===== config.mk =====
export PLATFORM = asap7
export DESIGN_NAME = iris_fw_meta_streamer_flat
export DESIGN_NICKNAME = d
export VERILOG_FILES = /design/src/rtl/iris_fw_meta_streamer_if.sv /design/src/rtl/iris_fw_meta_streamer.sv /design/src/flat_wrapper.sv
export SDC_FILE = /design/constraint.sdc
export NUM_CORES = 1
export LEC_CHECK = 0
export BUFFER_PORTS_ARGS = -buffer_cell BUFx2_ASAP7_75t_R
export CAP_MARGIN = 40
export CORE_ASPECT_RATIO = 1.25
export CORE_MARGIN = 1.5
export CORE_UTILIZATION = 25
export CORNER = TC
export CTS_BUF_LIST = BUFx16f_ASAP7_75t_R
export CTS_CLUSTER_DIAMETER = 20
export DETAILED_ROUTE_END_ITERATION = 8
export GPL_TIMING_DRIVEN = 1
export HOLD_SLACK_MARGIN = 8.0
export SETUP_SLACK_MARGIN = 15.0
export SLEW_MARGIN = 20
export SYNTH_ARGS = -nofsm -noshare
export SYNTH_HDL_FRONTEND = slang
export SYNTH_SLANG_ARGS = --single-unit

===== constraint.sdc =====
# times in ps, capacitances in fF
create_clock -name clk -period 285 [get_ports clk]
set_clock_uncertainty 15 [all_clocks]
set_input_delay 28.5 -clock clk [delete_from_list [all_inputs] [get_ports clk]]
set_output_delay 28.5 -clock clk [all_outputs]
set_load 5 [all_outputs]

===== src/rtl/iris_fw_meta_streamer_if.sv =====
// Byte-stream handshake bundle between the metadata streamer and the telemetry mux.
// Master drives data/valid, slave returns ready.
interface iris_fw_meta_streamer_if;
   logic [7:0] m_data;
   logic       m_valid;
   logic       m_ready;

   modport master (output m_data, output m_valid, input m_ready);
   modport slave  (input m_data, input m_valid, output m_ready);
endinterface


===== src/rtl/iris_fw_meta_streamer.sv =====
// FW version block that streams a checksummed metadata frame on request.
// Frame: MAGIC, MAJ, MIN, PATCH, build ID (MSB first), CSUM.
module iris_fw_meta_streamer #(
   parameter logic [7:0]  FW_VER_MAJ     = 8'd11,
   parameter logic [7:0]  FW_VER_MIN     = 8'd0,
   parameter logic [7:0]  FW_VER_PATCH   = 8'd0,
   parameter int unsigned BUILD_ID_BYTES = 4,
   parameter logic [63:0] BUILD_ID       = 64'hDEADBEEF,
   parameter logic [7:0]  MAGIC          = 8'hA5
) (
   input  logic                           clk,
   input  logic                           rst_n,
   input  logic                           req,
   iris_fw_meta_streamer_if.master        m,
   output logic                           busy,
   output logic                           done,
   output logic [7:0]                     frames_sent,
   output logic [7:0]                     major,
   output logic [7:0]                     minor,
   output logic [7:0]                     patch
);

   localparam int unsigned N    = 5 + BUILD_ID_BYTES;
   localparam logic [3:0]  LAST = 4'(N - 1);

   typedef logic [12:0][7:0] frame_t;
   typedef enum logic {IDLE, SEND} state_t;

   // Whole frame, checksum included, is fixed at elaboration.
   function automatic frame_t build_frame();
      frame_t     f;
      logic [7:0] s;
      int         sh;
      f    = '0;
      f[0] = MAGIC;
      f[1] = FW_VER_MAJ;
      f[2] = FW_VER_MIN;
      f[3] = FW_VER_PATCH;
      s    = FW_VER_MAJ + FW_VER_MIN + FW_VER_PATCH;
      for (int k = 0; k < 8; k++) begin
         if (k < int'(BUILD_ID_BYTES)) begin
            sh       = (int'(BUILD_ID_BYTES) - 1 - k) * 8;
            f[4 + k] = 8'(BUILD_ID >> sh);
            s        = s + f[4 + k];
         end
      end
      f[N - 1] = s;
      return f;
   endfunction

   localparam frame_t FRAME = build_frame();

   state_t     state_q;
   logic [3:0] idx_q;
   logic [7:0] data_q;
   logic       valid_q;
   logic       done_q;
   logic       pend_q;
   logic [7:0] cnt_q;
   logic       accept;
   logic       last;

   assign accept = valid_q & m.m_ready;
   assign last   = (idx_q == LAST);

   always_ff @(posedge clk or negedge rst_n) begin
      if (!rst_n) begin
         state_q <= IDLE;
         idx_q   <= '0;
         data_q  <= '0;
         valid_q <= 1'b0;
         done_q  <= 1'b0;
         pend_q  <= 1'b0;
         cnt_q   <= '0;
      end else begin
         done_q <= 1'b0;
         unique case (state_q)
            IDLE: begin
               if (req) begin
                  state_q <= SEND;
                  idx_q   <= '0;
                  valid_q <= 1'b1;
                  data_q  <= MAGIC;
               end
            end
            SEND: begin
               if (accept && last) begin
                  done_q <= 1'b1;
                  cnt_q  <= cnt_q + 8'd1;
                  pend_q <= 1'b0;
                  idx_q  <= '0;
                  // A queued or coincident request restarts with no idle gap.
                  if (pend_q || req) begin
                     data_q <= MAGIC;
                  end else begin
                     state_q <= IDLE;
                     valid_q <= 1'b0;
                     data_q  <= '0;
                  end
               end else begin
                  if (req) pend_q <= 1'b1;
                  if (accept) begin
                     idx_q  <= idx_q + 4'd1;
                     data_q <= FRAME[idx_q + 4'd1];
                  end
               end
            end
            default: state_q <= IDLE;
         endcase
      end
   end

   assign m.m_data    = data_q;
   assign m.m_valid   = valid_q;
   assign busy        = (state_q == SEND);
   assign done        = done_q;
   assign frames_sent = cnt_q;
   assign major       = FW_VER_MAJ;
   assign minor       = FW_VER_MIN;
   assign patch       = FW_VER_PATCH;

endmodule


===== src/flat_wrapper.sv =====
// flat-port wrapper written by rule: the top's interface ports become plain ports
module iris_fw_meta_streamer_flat 
#(
   parameter logic [7:0]  FW_VER_MAJ     = 8'd11,
   parameter logic [7:0]  FW_VER_MIN     = 8'd0,
   parameter logic [7:0]  FW_VER_PATCH   = 8'd0,
   parameter int unsigned BUILD_ID_BYTES = 4,
   parameter logic [63:0] BUILD_ID       = 64'hDEADBEEF,
   parameter logic [7:0]  MAGIC          = 8'hA5
)
  (clk, rst_n, req, busy, done, frames_sent, major, minor, patch, m_m_data, m_m_valid, m_m_ready);
  iris_fw_meta_streamer_if m_i ();
  input  logic clk;
  input  logic rst_n;
  input  logic req;
  output logic busy;
  output logic done;
  output logic [7:0] frames_sent;
  output logic [7:0] major;
  output logic [7:0] minor;
  output logic [7:0] patch;
  output wire logic [$bits(m_i.m_data)-1:0] m_m_data;
  output wire logic [$bits(m_i.m_valid)-1:0] m_m_valid;
  input wire logic [$bits(m_i.m_ready)-1:0] m_m_ready;
  assign m_m_data = m_i.m_data;
  assign m_m_valid = m_i.m_valid;
  assign m_i.m_ready = m_m_ready;
  iris_fw_meta_streamer #(.FW_VER_MAJ(FW_VER_MAJ), .FW_VER_MIN(FW_VER_MIN), .FW_VER_PATCH(FW_VER_PATCH), .BUILD_ID_BYTES(BUILD_ID_BYTES), .BUILD_ID(BUILD_ID), .MAGIC(MAGIC)) u_core (.clk(clk), .rst_n(rst_n), .req(req), .m(m_i), .busy(busy), .done(done), .frames_sent(frames_sent), .major(major), .minor(minor), .patch(patch));
endmodule

==> qor.log, run 1 <==
[setup_path] data required time of the critical path 290 ps
[global_route] M2 Use GR 6.21%
[logic_synthesis] sequential element share of the synthesized area 43.5%
[pwr] P per Cell Area 20,700 mW/mm^2
[cells_and_area] Antenna Diode Count 0
[clock_tree] cts repair resizes 0
[logic_synthesis] average cell area after synthesis 0.135 sq um
[logic_synthesis] netlist area before placement 20.0 sq um
[sta] ratio of final minimum period to clock period 90.5%
[pwr] standby leakage power 15.8 nW
[cells_and_area] area growth from synthesis to layout 26.3%
[global_route] global route hottest layer M3
[route] total wire length 382 um
[logic_synthesis] Gate Count Post-Synth 148
[route] number of detailed-routing iterations run before antenna repair 2
[logic_synthesis] Synth area leaders DFFASRHQNx1_ASAP7_75t_R (44%), BUFx2_ASAP7_75t_R (9.8%), INVx1_ASAP7_75t_R (5.5%)
[placed_design] placed cell areas 24.0 sq um
[clock_tree] CTS sink count 23
[clock_tree] CTS buffer count 3
[floorplan] number of ports placed on the die boundary 47
[cells_and_area] area used by multi-input combinational logic 7.58 sq um
[sta] Worst slew margin 71.9%
[global_route] number of global-route vias before repair 1,228
[setup_path] setup slack of the worst register-to-register path 27 ps
[sta] Tmin final 258 ps
[worst_hold_path] class of the most critical hold timing path in -> async
[route] per-cell routed wire length 1.40 um
[placed_design] placer's final routability congestion estimate 0.506
[global_route] first-pass GRT wire length 584 um
[cells_and_area] layout cell share with drive strength beyond 1 29.4%
[route] overall via count from detail_route 1,330
[route] M3 Routed Length 186 um
[global_route] global-route M4 utilization 1.73%
[setup_path] Critical Path Start u_core.busy
[global_route] GRT Util Overall 3.22%
[route] post-route M2 wirelength 132 um
[setup_path] CP arrival 263 ps
[cells_and_area] Design Area, Final 25.3 sq um
[pwr] final total power 0.524 mW
[global_route] largest net degree at the start of global routing 22
[setup_path] Crit Reg-Reg Startpoint u_core.busy
[floorplan] starting density of the core 25.8%
[logic_synthesis] post-synth top area cell DFFASRHQNx1_ASAP7_75t_R
[clock_tree] worst skew pair latency 37 ps
[clock_tree] number of buffers added for setup after CTS 0
[setup_path] Crit Reg-Reg Endpoint u_core.frames_sent[6]
[sta] highest attainable clock frequency 3880 MHz
[route] routed wl M4 40 um
[cells_and_area] number of filler cells placed in the layout 375
[pwr] worst vdd ir 0.00592 V
[logic_synthesis] post-synthesis sequential element count 23
[sta] Hold Fails Final Rpt 0
[logic_synthesis] fraction of synthesized cell area taken by the top area cell type 43.5%
[global_route] GRT M3 Usage 6.37%
[floorplan] area of the die 143 sq um
[clock_tree] clock root cell BUFx16f_ASAP7_75t_R
[clock_tree] register clock-pin slew on the reported worst setup and hold paths 11 ps
[placed_design] detailed placement HPWL 312 um
[placed_design] total of buffers placed on input and output ports 22
[floorplan] die width 11.0 um
[sta] Total Neg Setup Slack 0 ps
[global_route] Congestion Overflow GR 0
[clock_tree] largest buffer count on any clock path 2
[sta] pin slew with the least headroom to its limit 89.9 ps
[clock_tree] CTS tree built
[logic_synthesis] total number of yosys warnings 1
[setup_path] CP startpoint kind flip-flop
[sta] setup repair after global routing missed its margin no
[cells_and_area] number of nets in the layout 206
[run_status] status finished, final reports clean
[floorplan] cell row count 36
[setup_path] type of element capturing the critical path flip-flop
[floorplan] chip height 13.0 um
[clock_tree] Hold Buf Count CTS 4
[setup_path] cell depth of the worst flop-to-flop path 3
[setup_path] WS Path Type reg -> reg
[route] violation count after the first detailed-routing iteration 24
[route] post-route DRC violation count 0
[clock_tree] number of H-tree levels 1
[flow_run] number of maximum-capacitance violations 0
[sta] number of max-slew violations in the final report 0
[cells_and_area] storage element area 8.72 sq um
[setup_path] worst-path maximum fanout 11
[route] antenna viol nets, final 0
[sta] Setup Viol. Count Final 0
[route] Vias per Instance 4.87
[floorplan] placeable core region 77.7 sq um
[logic_synthesis] number of distinct library cells after synthesis 30
power breakdown:
part | internal (mW) | leakage (nW) | switching, mW
combinational | 0.106 | 10.2 | 0.149
sequential | 0.135 | 4.03 | 0.0239
clock | 0.0739 | 1.59 | 0.0364
total | 0.315 | 15.8 | 0.209
flip-flops by register name, summed over array words and instances (netlist names):
signal,cells
u_core.frames_sent,8
u_core.m.m_data,7
u_core.idx_q,4
u_core.busy,1
u_core.done,1
u_core.m.m_valid,1
u_core.pend_q,1
placed cells by master (no fill, tap or decap), types with 5 or more instances in the layout:
| cell | instances |
|---|---|
| AND2x2_ASAP7_75t_R | 5 |
| AO21x1_ASAP7_75t_R | 8 |
| BUFx2_ASAP7_75t_R | 26 |
| BUFx3_ASAP7_75t_R | 9 |
| DFFASRHQNx1_ASAP7_75t_R | 23 |
| INVx1_ASAP7_75t_R | 25 |
| OR3x1_ASAP7_75t_R | 8 |
| TIEHIx1_ASAP7_75t_R | 26 |
| TIELOx1_ASAP7_75t_R | 21 |
| XNOR2x1_ASAP7_75t_R | 5 |
| XNOR2x2_ASAP7_75t_R | 6 |
cell usage after synthesis:
cell and instances:
NAND2x2_ASAP7_75t_R 1, OA221x2_ASAP7_75t_R 1, OA31x2_ASAP7_75t_R 1, DFFASRHQNx1_ASAP7_75t_R 23, XNOR2x2_ASAP7_75t_R 6, OR4x1_ASAP7_75t_R 3
AO21x1_ASAP7_75t_R 8, OAI21x1_ASAP7_75t_R 1, INVx2_ASAP7_75t_R 1, AND2x2_ASAP7_75t_R 5, AND3x1_ASAP7_75t_R 4, OA21x2_ASAP7_75t_R 3
TIEHIx1_ASAP7_75t_R 1, NAND2x1_ASAP7_75t_R 3, OR5x1_ASAP7_75t_R 3, NOR2x1_ASAP7_75t_R 3, TIELOx1_ASAP7_75t_R 1, BUFx6f_ASAP7_75t_R 3
AOI21x1_ASAP7_75t_R 1, INVx1_ASAP7_75t_R 25, AO22x1_ASAP7_75t_R 1, OR3x2_ASAP7_75t_R 1, OR3x1_ASAP7_75t_R 8, BUFx3_ASAP7_75t_R 1
BUFx2_ASAP7_75t_R 27, AOI22x1_ASAP7_75t_R 3, OR4x2_ASAP7_75t_R 1, AO32x1_ASAP7_75t_R 3, XNOR2x1_ASAP7_75t_R 5, AND4x1_ASAP7_75t_R 1
critical path, cell delays in order (launching register included):
cell and delay (ps):
DFFASRHQNx1_ASAP7_75t_R 74, OR3x1_ASAP7_75t_R 63, OR5x1_ASAP7_75t_R 56, XNOR2x2_ASAP7_75t_R 30
metrics by stage:
| stage | utilization, % | hold WS [ps] | worst slack, ps | instances |
|---|---|---|---|---|
| detailed placement | 30.9 | 33.2 | 30.1 | 265 |
| global placement | 30.9 | 33.4 | 33.0 | 265 |
| finish | 32.6 | 19.1 | 27.0 | 273 |
| CTS | 32.6 | 20.2 | 28.7 | 273 |
| global route | 32.6 | 19.5 | 22.4 | 273 |
| floorplan | - | -7.66 | 18.6 | 193 |
routing by layer:
layer  vias to the layer above  share of wire, %
M5                           0               6.0
M2                         722                35
M4                          26                10
M1                         502                 -
M3                          80                49
M7                           -                 0
M6                           0                 0
final cells by class:
type                            count  share of cell area [%]
Sequential cell                    23                    34.4
Multi-Input combinational cell     66                    30.0
Timing Repair Buffer               35                    10.6
Tap cell                           72                    8.29
Tie cell                           47                    8.12
Inverter                           26                    4.55
Clock buffer                        3                    3.80
Clock inverter                      1                   0.230
how the worst max path moves through the flow:
stage | cells after the start | endpoint | slack (ps)
global placement | 3 | u_core.frames_sent[6] | 33
detailed placement | 4 | u_core.frames_sent[6] | 30
floorplan | 5 | u_core.m.m_data[2] | 19
finish | 3 | u_core.frames_sent[6] | 27
CTS | 3 | u_core.frames_sent[6] | 29
global route | 3 | u_core.frames_sent[6] | 22
kinds of logic after synthesis:
kind of cell	after synthesis	share of synthesized area [%]
buf+inv	57	18.2
simple gates	33	15.6
compound gates	22	13.0
xor+xnor	11	9.17
flops	23	43.5
other cells	2	0.437
Note: power is estimated with default switching activity, not from simulation.
==> run 2, diff against run 1 <==
ABC_AREA = 1   (was not set)
==> run 2 against run 1 <==
Compared with the run above:
- utilization shrank 0.14 points
- non-clock buffer count decreased by 7
- area after synthesis is 1.1% lower
- sequential share of layout area up 0.38 points
- sequential power about the same
- largest cell class unchanged
- hold slack worse by 13 ps
- critical endpoint unchanged
- total power fell by 2.9%
- first-iteration DRC count is 42% lower
==> qor.log, run 2 <==
[run_status] status finished, final reports clean
[logic_synthesis] total number of yosys warnings 1
[clock_tree] CTS buffer count 3
[route] overall via count from detail_route 1,186
[sta] Tmin final 258 ps
[cells_and_area] max FFs per register 8
[sta] highest attainable clock frequency 3870 MHz
[global_route] Congestion Overflow GR 0
[cells_and_area] Antenna Diode Count 0
[floorplan] number of ports placed on the die boundary 47
[sta] number of max-slew violations in the final report 0
[logic_synthesis] number of distinct library cells after synthesis 26
[clock_tree] register clock-pin slew on the reported worst setup and hold paths 13 ps
[route] number of detailed-routing iterations run before antenna repair 2
[logic_synthesis] most used flip-flop cell after synthesis DFFASRHQNx1_ASAP7_75t_R
[sta] Worst slew margin 68.6%
[logic_synthesis] Gate Count Post-Synth 147
[sta] Total Neg Setup Slack 0 ps
[sta] Setup Viol. Count Final 0
[cells_and_area] storage element area 8.72 sq um
[cells_and_area] area used by multi-input combinational logic 7.73 sq um
[route] Vias per Instance 4.39
[setup_path] CP arrival 262 ps
[setup_path] WS Path Type reg -> reg
[global_route] GRT Util Overall 3.13%
[placed_design] detailed placement HPWL 288 um
[placed_design] total of buffers placed on input and output ports 22
[floorplan] placeable core region 77.2 sq um
[cells_and_area] number of nets in the layout 203
[logic_synthesis] sequential element share of the synthesized area 44.0%
[setup_path] CP startpoint kind flip-flop
[logic_synthesis] fraction of synthesized cell area taken by the top area cell type 44.0%
[placed_design] placer's final routability congestion estimate 0.533
[global_route] first-pass GRT wire length 573 um
[route] post-route DRC violation count 0
[flow_run] number of maximum-capacitance violations 0
[logic_synthesis] netlist area before placement 19.8 sq um
[clock_tree] CTS sink count 23
[floorplan] starting density of the core 25.7%
[logic_synthesis] average cell area after synthesis 0.135 sq um
[worst_hold_path] class of the most critical hold timing path in -> async
[floorplan] die width 11.0 um
[setup_path] Crit Reg-Reg Startpoint u_core.m.m_valid
[pwr] standby leakage power 16.2 nW
[sta] ratio of final minimum period to clock period 90.6%
[sta] pin slew with the least headroom to its limit 100 ps
[clock_tree] largest buffer count on any clock path 2
[global_route] largest net degree at the start of global routing 24
[logic_synthesis] Async S/R FF share, synth 100%
[route] total wire length 348 um
[sta] Hold Fails Final Rpt 0
[sta] setup repair after global routing missed its margin no
[clock_tree] worst skew pair latency 38 ps
[clock_tree] CTS tree built
[logic_synthesis] Synth area leaders DFFASRHQNx1_ASAP7_75t_R (44%), BUFx2_ASAP7_75t_R (9.2%), NOR2x1_ASAP7_75t_R (6.2%)
[clock_tree] number of H-tree levels 1
[cells_and_area] most common cell after layout, fill and taps aside TIEHIx1_ASAP7_75t_R
[cells_and_area] most frequent cells in the layout TIEHIx1_ASAP7_75t_R (26), BUFx2_ASAP7_75t_R (24), INVx1_ASAP7_75t_R (23), DFFASRHQNx1_ASAP7_75t_R (23), TIELOx1_ASAP7_75t_R (21)
[global_route] number of global-route vias before repair 1,182
[setup_path] Crit Reg-Reg Endpoint u_core.frames_sent[6]
[cells_and_area] post-layout utilization of the core 32.4%
[pwr] P per Cell Area 20,300 mW/mm^2
[pwr] worst vdd ir 0.00519 V
[setup_path] worst-path maximum fanout 8
[floorplan] cell row count 36
[cells_and_area] number of filler cells placed in the layout 404
[setup_path] data required time of the critical path 289 ps
[route] violation count after the first detailed-routing iteration 14
[setup_path] type of element capturing the critical path flip-flop
[setup_path] setup slack of the worst register-to-register path 27 ps
[clock_tree] clock root cell BUFx16f_ASAP7_75t_R
[setup_path] cell depth of the worst flop-to-flop path 5
[logic_synthesis] post-synthesis sequential element count 23
[floorplan] area of the die 142 sq um
[floorplan] chip height 13.0 um
[cells_and_area] area growth from synthesis to layout 26.3%
[logic_synthesis] post-synth top area cell DFFASRHQNx1_ASAP7_75t_R
[logic_synthesis] most instantiated library cell after synthesis BUFx2_ASAP7_75t_R
[cells_and_area] layout cell share with drive strength beyond 1 27.8%
[logic_synthesis] most frequent cells after synthesis BUFx2_ASAP7_75t_R (25), DFFASRHQNx1_ASAP7_75t_R (23), INVx1_ASAP7_75t_R (23), NOR2x1_ASAP7_75t_R (14), NAND2x1_ASAP7_75t_R (11)
[route] antenna viol nets, final 0
[route] per-cell routed wire length 1.29 um
run 2: changes by cell type after synthesis, moves of 6 or more:
cell	before	now
AO21x1_ASAP7_75t_R	8	1
AOI21x1_ASAP7_75t_R	1	7
NAND2x1_ASAP7_75t_R	3	11
NOR2x1_ASAP7_75t_R	3	14
OR3x1_ASAP7_75t_R	8	0
XNOR2x2_ASAP7_75t_R	6	0
run 2: final cells by class:
class                   instances  area share [%]
inverters                      28            5.24
tie cells                      47            8.21
multi-input cells              68            30.9
clock inverters                 1           0.233
well taps                      72            8.39
flip-flops and latches         23            34.8
clock buffers                   3            3.84
repair buffers                 28            8.39
run 2: cells by family (layout without fill, tap and decap cells):
kind of cell / count (synthesis) / in the layout / share of synthesized area (%)
XOR/XNOR: 6 / 6 / 5.08
AO/OA/AOI/OAI: 23 / 23 / 13.9
flip-flops: 23 / 23 / 44.0
AND/OR/NAND/NOR: 39 / 39 / 20.0
buffers and inverters: 54 / 60 / 16.6
other: 2 / 47 / 0.442
run 2: what timing repair did:
action                                 4_1_cts  5_1_grt
hold buffers                                 2        0
setup endpoints to repair                    0        1
setup buffers                                0        2
endpoints found under the hold margin       24        0
resized for setup                            0        0
run 2: worst max path at each step:
stage	from	endpoint	slack, ps	cells past startpoint
2_1_floorplan	u_core.idx_q[2]	u_core.frames_sent[6]	29	6
3_3_place_gp	u_core.idx_q[0]	u_core.frames_sent[6]	25	5
3_5_place_dp	u_core.idx_q[0]	u_core.frames_sent[6]	22	5
4_1_cts	u_core.idx_q[0]	u_core.frames_sent[6]	21	5
5_1_grt	u_core.idx_q[2]	u_core.frames_sent[6]	19	6
6_report	u_core.m.m_valid	u_core.frames_sent[6]	27	5
run 2: per-stage QoR:
step           area, sq um  power, mW  std cells  setup WS (ps)  hold WS, ps
6_report              25.0      0.509        270           26.7         6.23
2_1_floorplan         21.8      0.359        192           28.7        -7.66
5_1_grt               25.0      0.530        270           19.0         10.3
3_5_place_dp          23.7      0.398        262           22.2         34.2
3_3_place_gp          23.7      0.398        262           25.0         33.8
4_1_cts               24.9      0.509        268           21.1         9.62
run 2: layer usage:
layer	wire (um)	vias to the layer above	GRT usage [%]	share of wire (%)
M2	131	626	6.35	38
M3	170	69	6.26	49
M4	30	22	1.75	8.6
M5	15	0	0.909	4.3
M6	0	0	0	0
M7	0	-	0	0
M1	-	469	-	-
run 2: worst max-delay path, cell delays in order (launching register included):
cell and delay [ps]:
DFFASRHQNx1_ASAP7_75t_R 68, NOR2x1_ASAP7_75t_R 28, NAND2x2_ASAP7_75t_R 28, NOR2x2_ASAP7_75t_R 31, AND2x2_ASAP7_75t_R 34, XOR2x2_ASAP7_75t_R 33
run 2: power breakdown:
part	switching (mW)	internal, mW	total, mW
clock	0.0359	0.0738	0.110
combinational	0.156	0.0843	0.241
sequential	0.0255	0.133	0.158
total	0.218	0.291	0.509
==> run 3, diff against run 2 <==
CORE_ASPECT_RATIO = not set   (was 1.25)
CTS_CLUSTER_SIZE = 12   (was not set)
==> run 3 against run 2 <==
Compared with the run above:
- register-to-register slack got worse by 4 ps
- largest power group unchanged
- utilization barely moved
- clock power barely moved
==> qor.log, run 3 (same netlist as run 2, synthesis figures left out) <==
[run_status] status finished, final reports clean
[route] antenna viol nets, final 0
[route] violation count after the first detailed-routing iteration 50
[setup_path] worst-path maximum fanout 8
[setup_path] Crit Reg-Reg Startpoint u_core.idx_q[0]
[flow_run] number of maximum-capacitance violations 0
[clock_tree] CTS tree built
[setup_path] Critical Path Start u_core.idx_q[0]
[cells_and_area] Antenna Diode Count 0
[clock_tree] largest buffer count on any clock path 2
[floorplan] placeable core region 76.5 sq um
[clock_tree] CTS sink count 23
[clock_tree] number of H-tree levels 1
[placed_design] total of buffers placed on input and output ports 22
[cells_and_area] most frequent cells in the layout TIEHIx1_ASAP7_75t_R (26), BUFx2_ASAP7_75t_R (26), INVx1_ASAP7_75t_R (23), DFFASRHQNx1_ASAP7_75t_R (23), TIELOx1_ASAP7_75t_R (21)
[setup_path] WS Path Type reg -> reg
[placed_design] detailed placement HPWL 296 um
[clock_tree] register clock-pin slew on the reported worst setup and hold paths 11 ps
[sta] pin slew with the least headroom to its limit 95.1 ps
[clock_tree] worst skew pair latency 37 ps
[cells_and_area] area growth from synthesis to layout 25.5%
[global_route] number of global-route vias before repair 1,204
[cells_and_area] number of filler cells placed in the layout 409
[global_route] GRT Util Overall 3.21%
[global_route] largest net degree at the start of global routing 22
[pwr] final total power 0.509 mW
[setup_path] CP startpoint kind flip-flop
[setup_path] master of the slowest instance on the critical path DFFASRHQNx1_ASAP7_75t_R
[sta] Setup Viol. Count Final 0
[floorplan] chip height 11.9 um
[floorplan] number of ports placed on the die boundary 47
[cells_and_area] Final Non-Filler Cells 263
[cells_and_area] number of nets in the layout 204
[setup_path] data required time of the critical path 291 ps
[sta] ratio of final minimum period to clock period 92.1%
[clock_tree] clock root cell BUFx16f_ASAP7_75t_R
[placed_design] placer's final routability congestion estimate 0.565
[setup_path] Bufs and invs on worst path 0
[placed_design] placed instance count 254
[route] per-cell routed wire length 1.37 um
[cells_and_area] post-layout utilization of the core 32.5%
[cells_and_area] area used by multi-input combinational logic 7.73 sq um
[sta] Hold Fails Final Rpt 0
[clock_tree] CTS buffer count 3
[setup_path] CP arrival 268 ps
[clock_tree] cts repair resizes 0
[pwr] standby leakage power 16.2 nW
[route] total wire length 360 um
[setup_path] kind of cell with the highest combined delay on the critical path simple AND/OR/NAND/NOR gates
[setup_path] critical path cell sequence AND2x4 -> NAND2x2 -> NOR2x2 -> AND2x2 -> XOR2x2
[sta] Worst slew margin 70.3%
[floorplan] cell row count 32
[worst_hold_path] class of the most critical hold timing path in -> async
[sta] setup repair after global routing missed its margin no
[floorplan] starting density of the core 25.9%
[sta] Total Neg Setup Slack 0 ps
[cells_and_area] max FFs per register 8
[route] number of detailed-routing iterations run before antenna repair 2
[route] post-route DRC violation count 0
[sta] Tmin final 263 ps
[pwr] P per Cell Area 20,500 mW/mm^2
[route] overall via count from detail_route 1,200
[floorplan] area of the die 142 sq um
[pwr] worst vdd ir 0.00436 V
[setup_path] type of element capturing the critical path flip-flop
[cells_and_area] layout cell share with drive strength beyond 1 28.1%
[global_route] Congestion Overflow GR 0
[sta] Worst Hold Margin 19.1 ps
[global_route] first-pass GRT wire length 567 um
[route] Vias per Instance 4.56
[sta] highest attainable clock frequency 3810 MHz
[floorplan] die width 11.9 um
[cells_and_area] storage element area 8.72 sq um
[sta] number of max-slew violations in the final report 0
[setup_path] Max stage delay on crit path 80 ps
[run 3: cell count changes in the layout (fill, tap and decap cells not counted)]
| cell | before | now |
|---|---|---|
| BUFx2_ASAP7_75t_R | 24 | 26 |
| BUFx3_ASAP7_75t_R | 4 | 3 |
[run 3: worst register-to-register path: cells and delay by family, from the launching register on]
| kind | cells | stage delay, ps |
|---|---|---|
| XOR/XNOR | 1 | 33 |
| AND/OR/NAND/NOR | 4 | 119 |
| flip-flops | 1 | 80 |
[run 3: per-stage QoR]
step | area [sq um] | setup slack [ps]
2_1_floorplan | 21.8 | 28.7
3_3_place_gp | 23.5 | 25.1
3_5_place_dp | 23.5 | 20.8
4_1_cts | 24.8 | 19.4
5_1_grt | 24.9 | 15.2
6_report | 24.9 | 22.5
[run 3: timing repair]
item,CTS,global route
setup endpoints to repair,0,1
endpoints found under the hold margin,24,0
hold buffers,4,0
setup buffers,0,1
[run 3: final cells by class]
type / count / share of cell area [%]
Clock inverter: 1 / 0.235
Tap cell: 64 / 7.51
Sequential cell: 23 / 35.1
Tie cell: 47 / 8.27
Inverter: 28 / 5.28
Timing Repair Buffer: 29 / 8.68
Clock buffer: 3 / 3.87
Multi-Input combinational cell: 68 / 31.1
[run 3: power breakdown]
part           total, mW  internal (mW)  switching, mW
Clock              0.111         0.0739         0.0374
Combinational      0.238         0.0829          0.155
Sequential         0.160          0.133         0.0268
Total              0.509          0.290          0.220
[run 3: worst paths after layout]
check                      cells past startpoint               endpoint  slack (ps)
max                                            5  u_core.frames_sent[6]          22
min                                            3  u_core.frames_sent[3]          19
max reg2reg                                    5  u_core.frames_sent[6]          22
min reg2reg                                    1     u_core.m.m_data[1]          43
max in group asynchronous                      4  u_core.frames_sent[5]         171
min in group clk                               4            u_core.busy          20
[run 3: metal layers]
metal	track usage [%]	routed length, um	vias up
M1	-	-	471
M3	6.04	164	76
M6	0	0	0
M2	6.32	137	629
M7	0	0	-
M4	2.50	41	24
M5	0.919	17	0
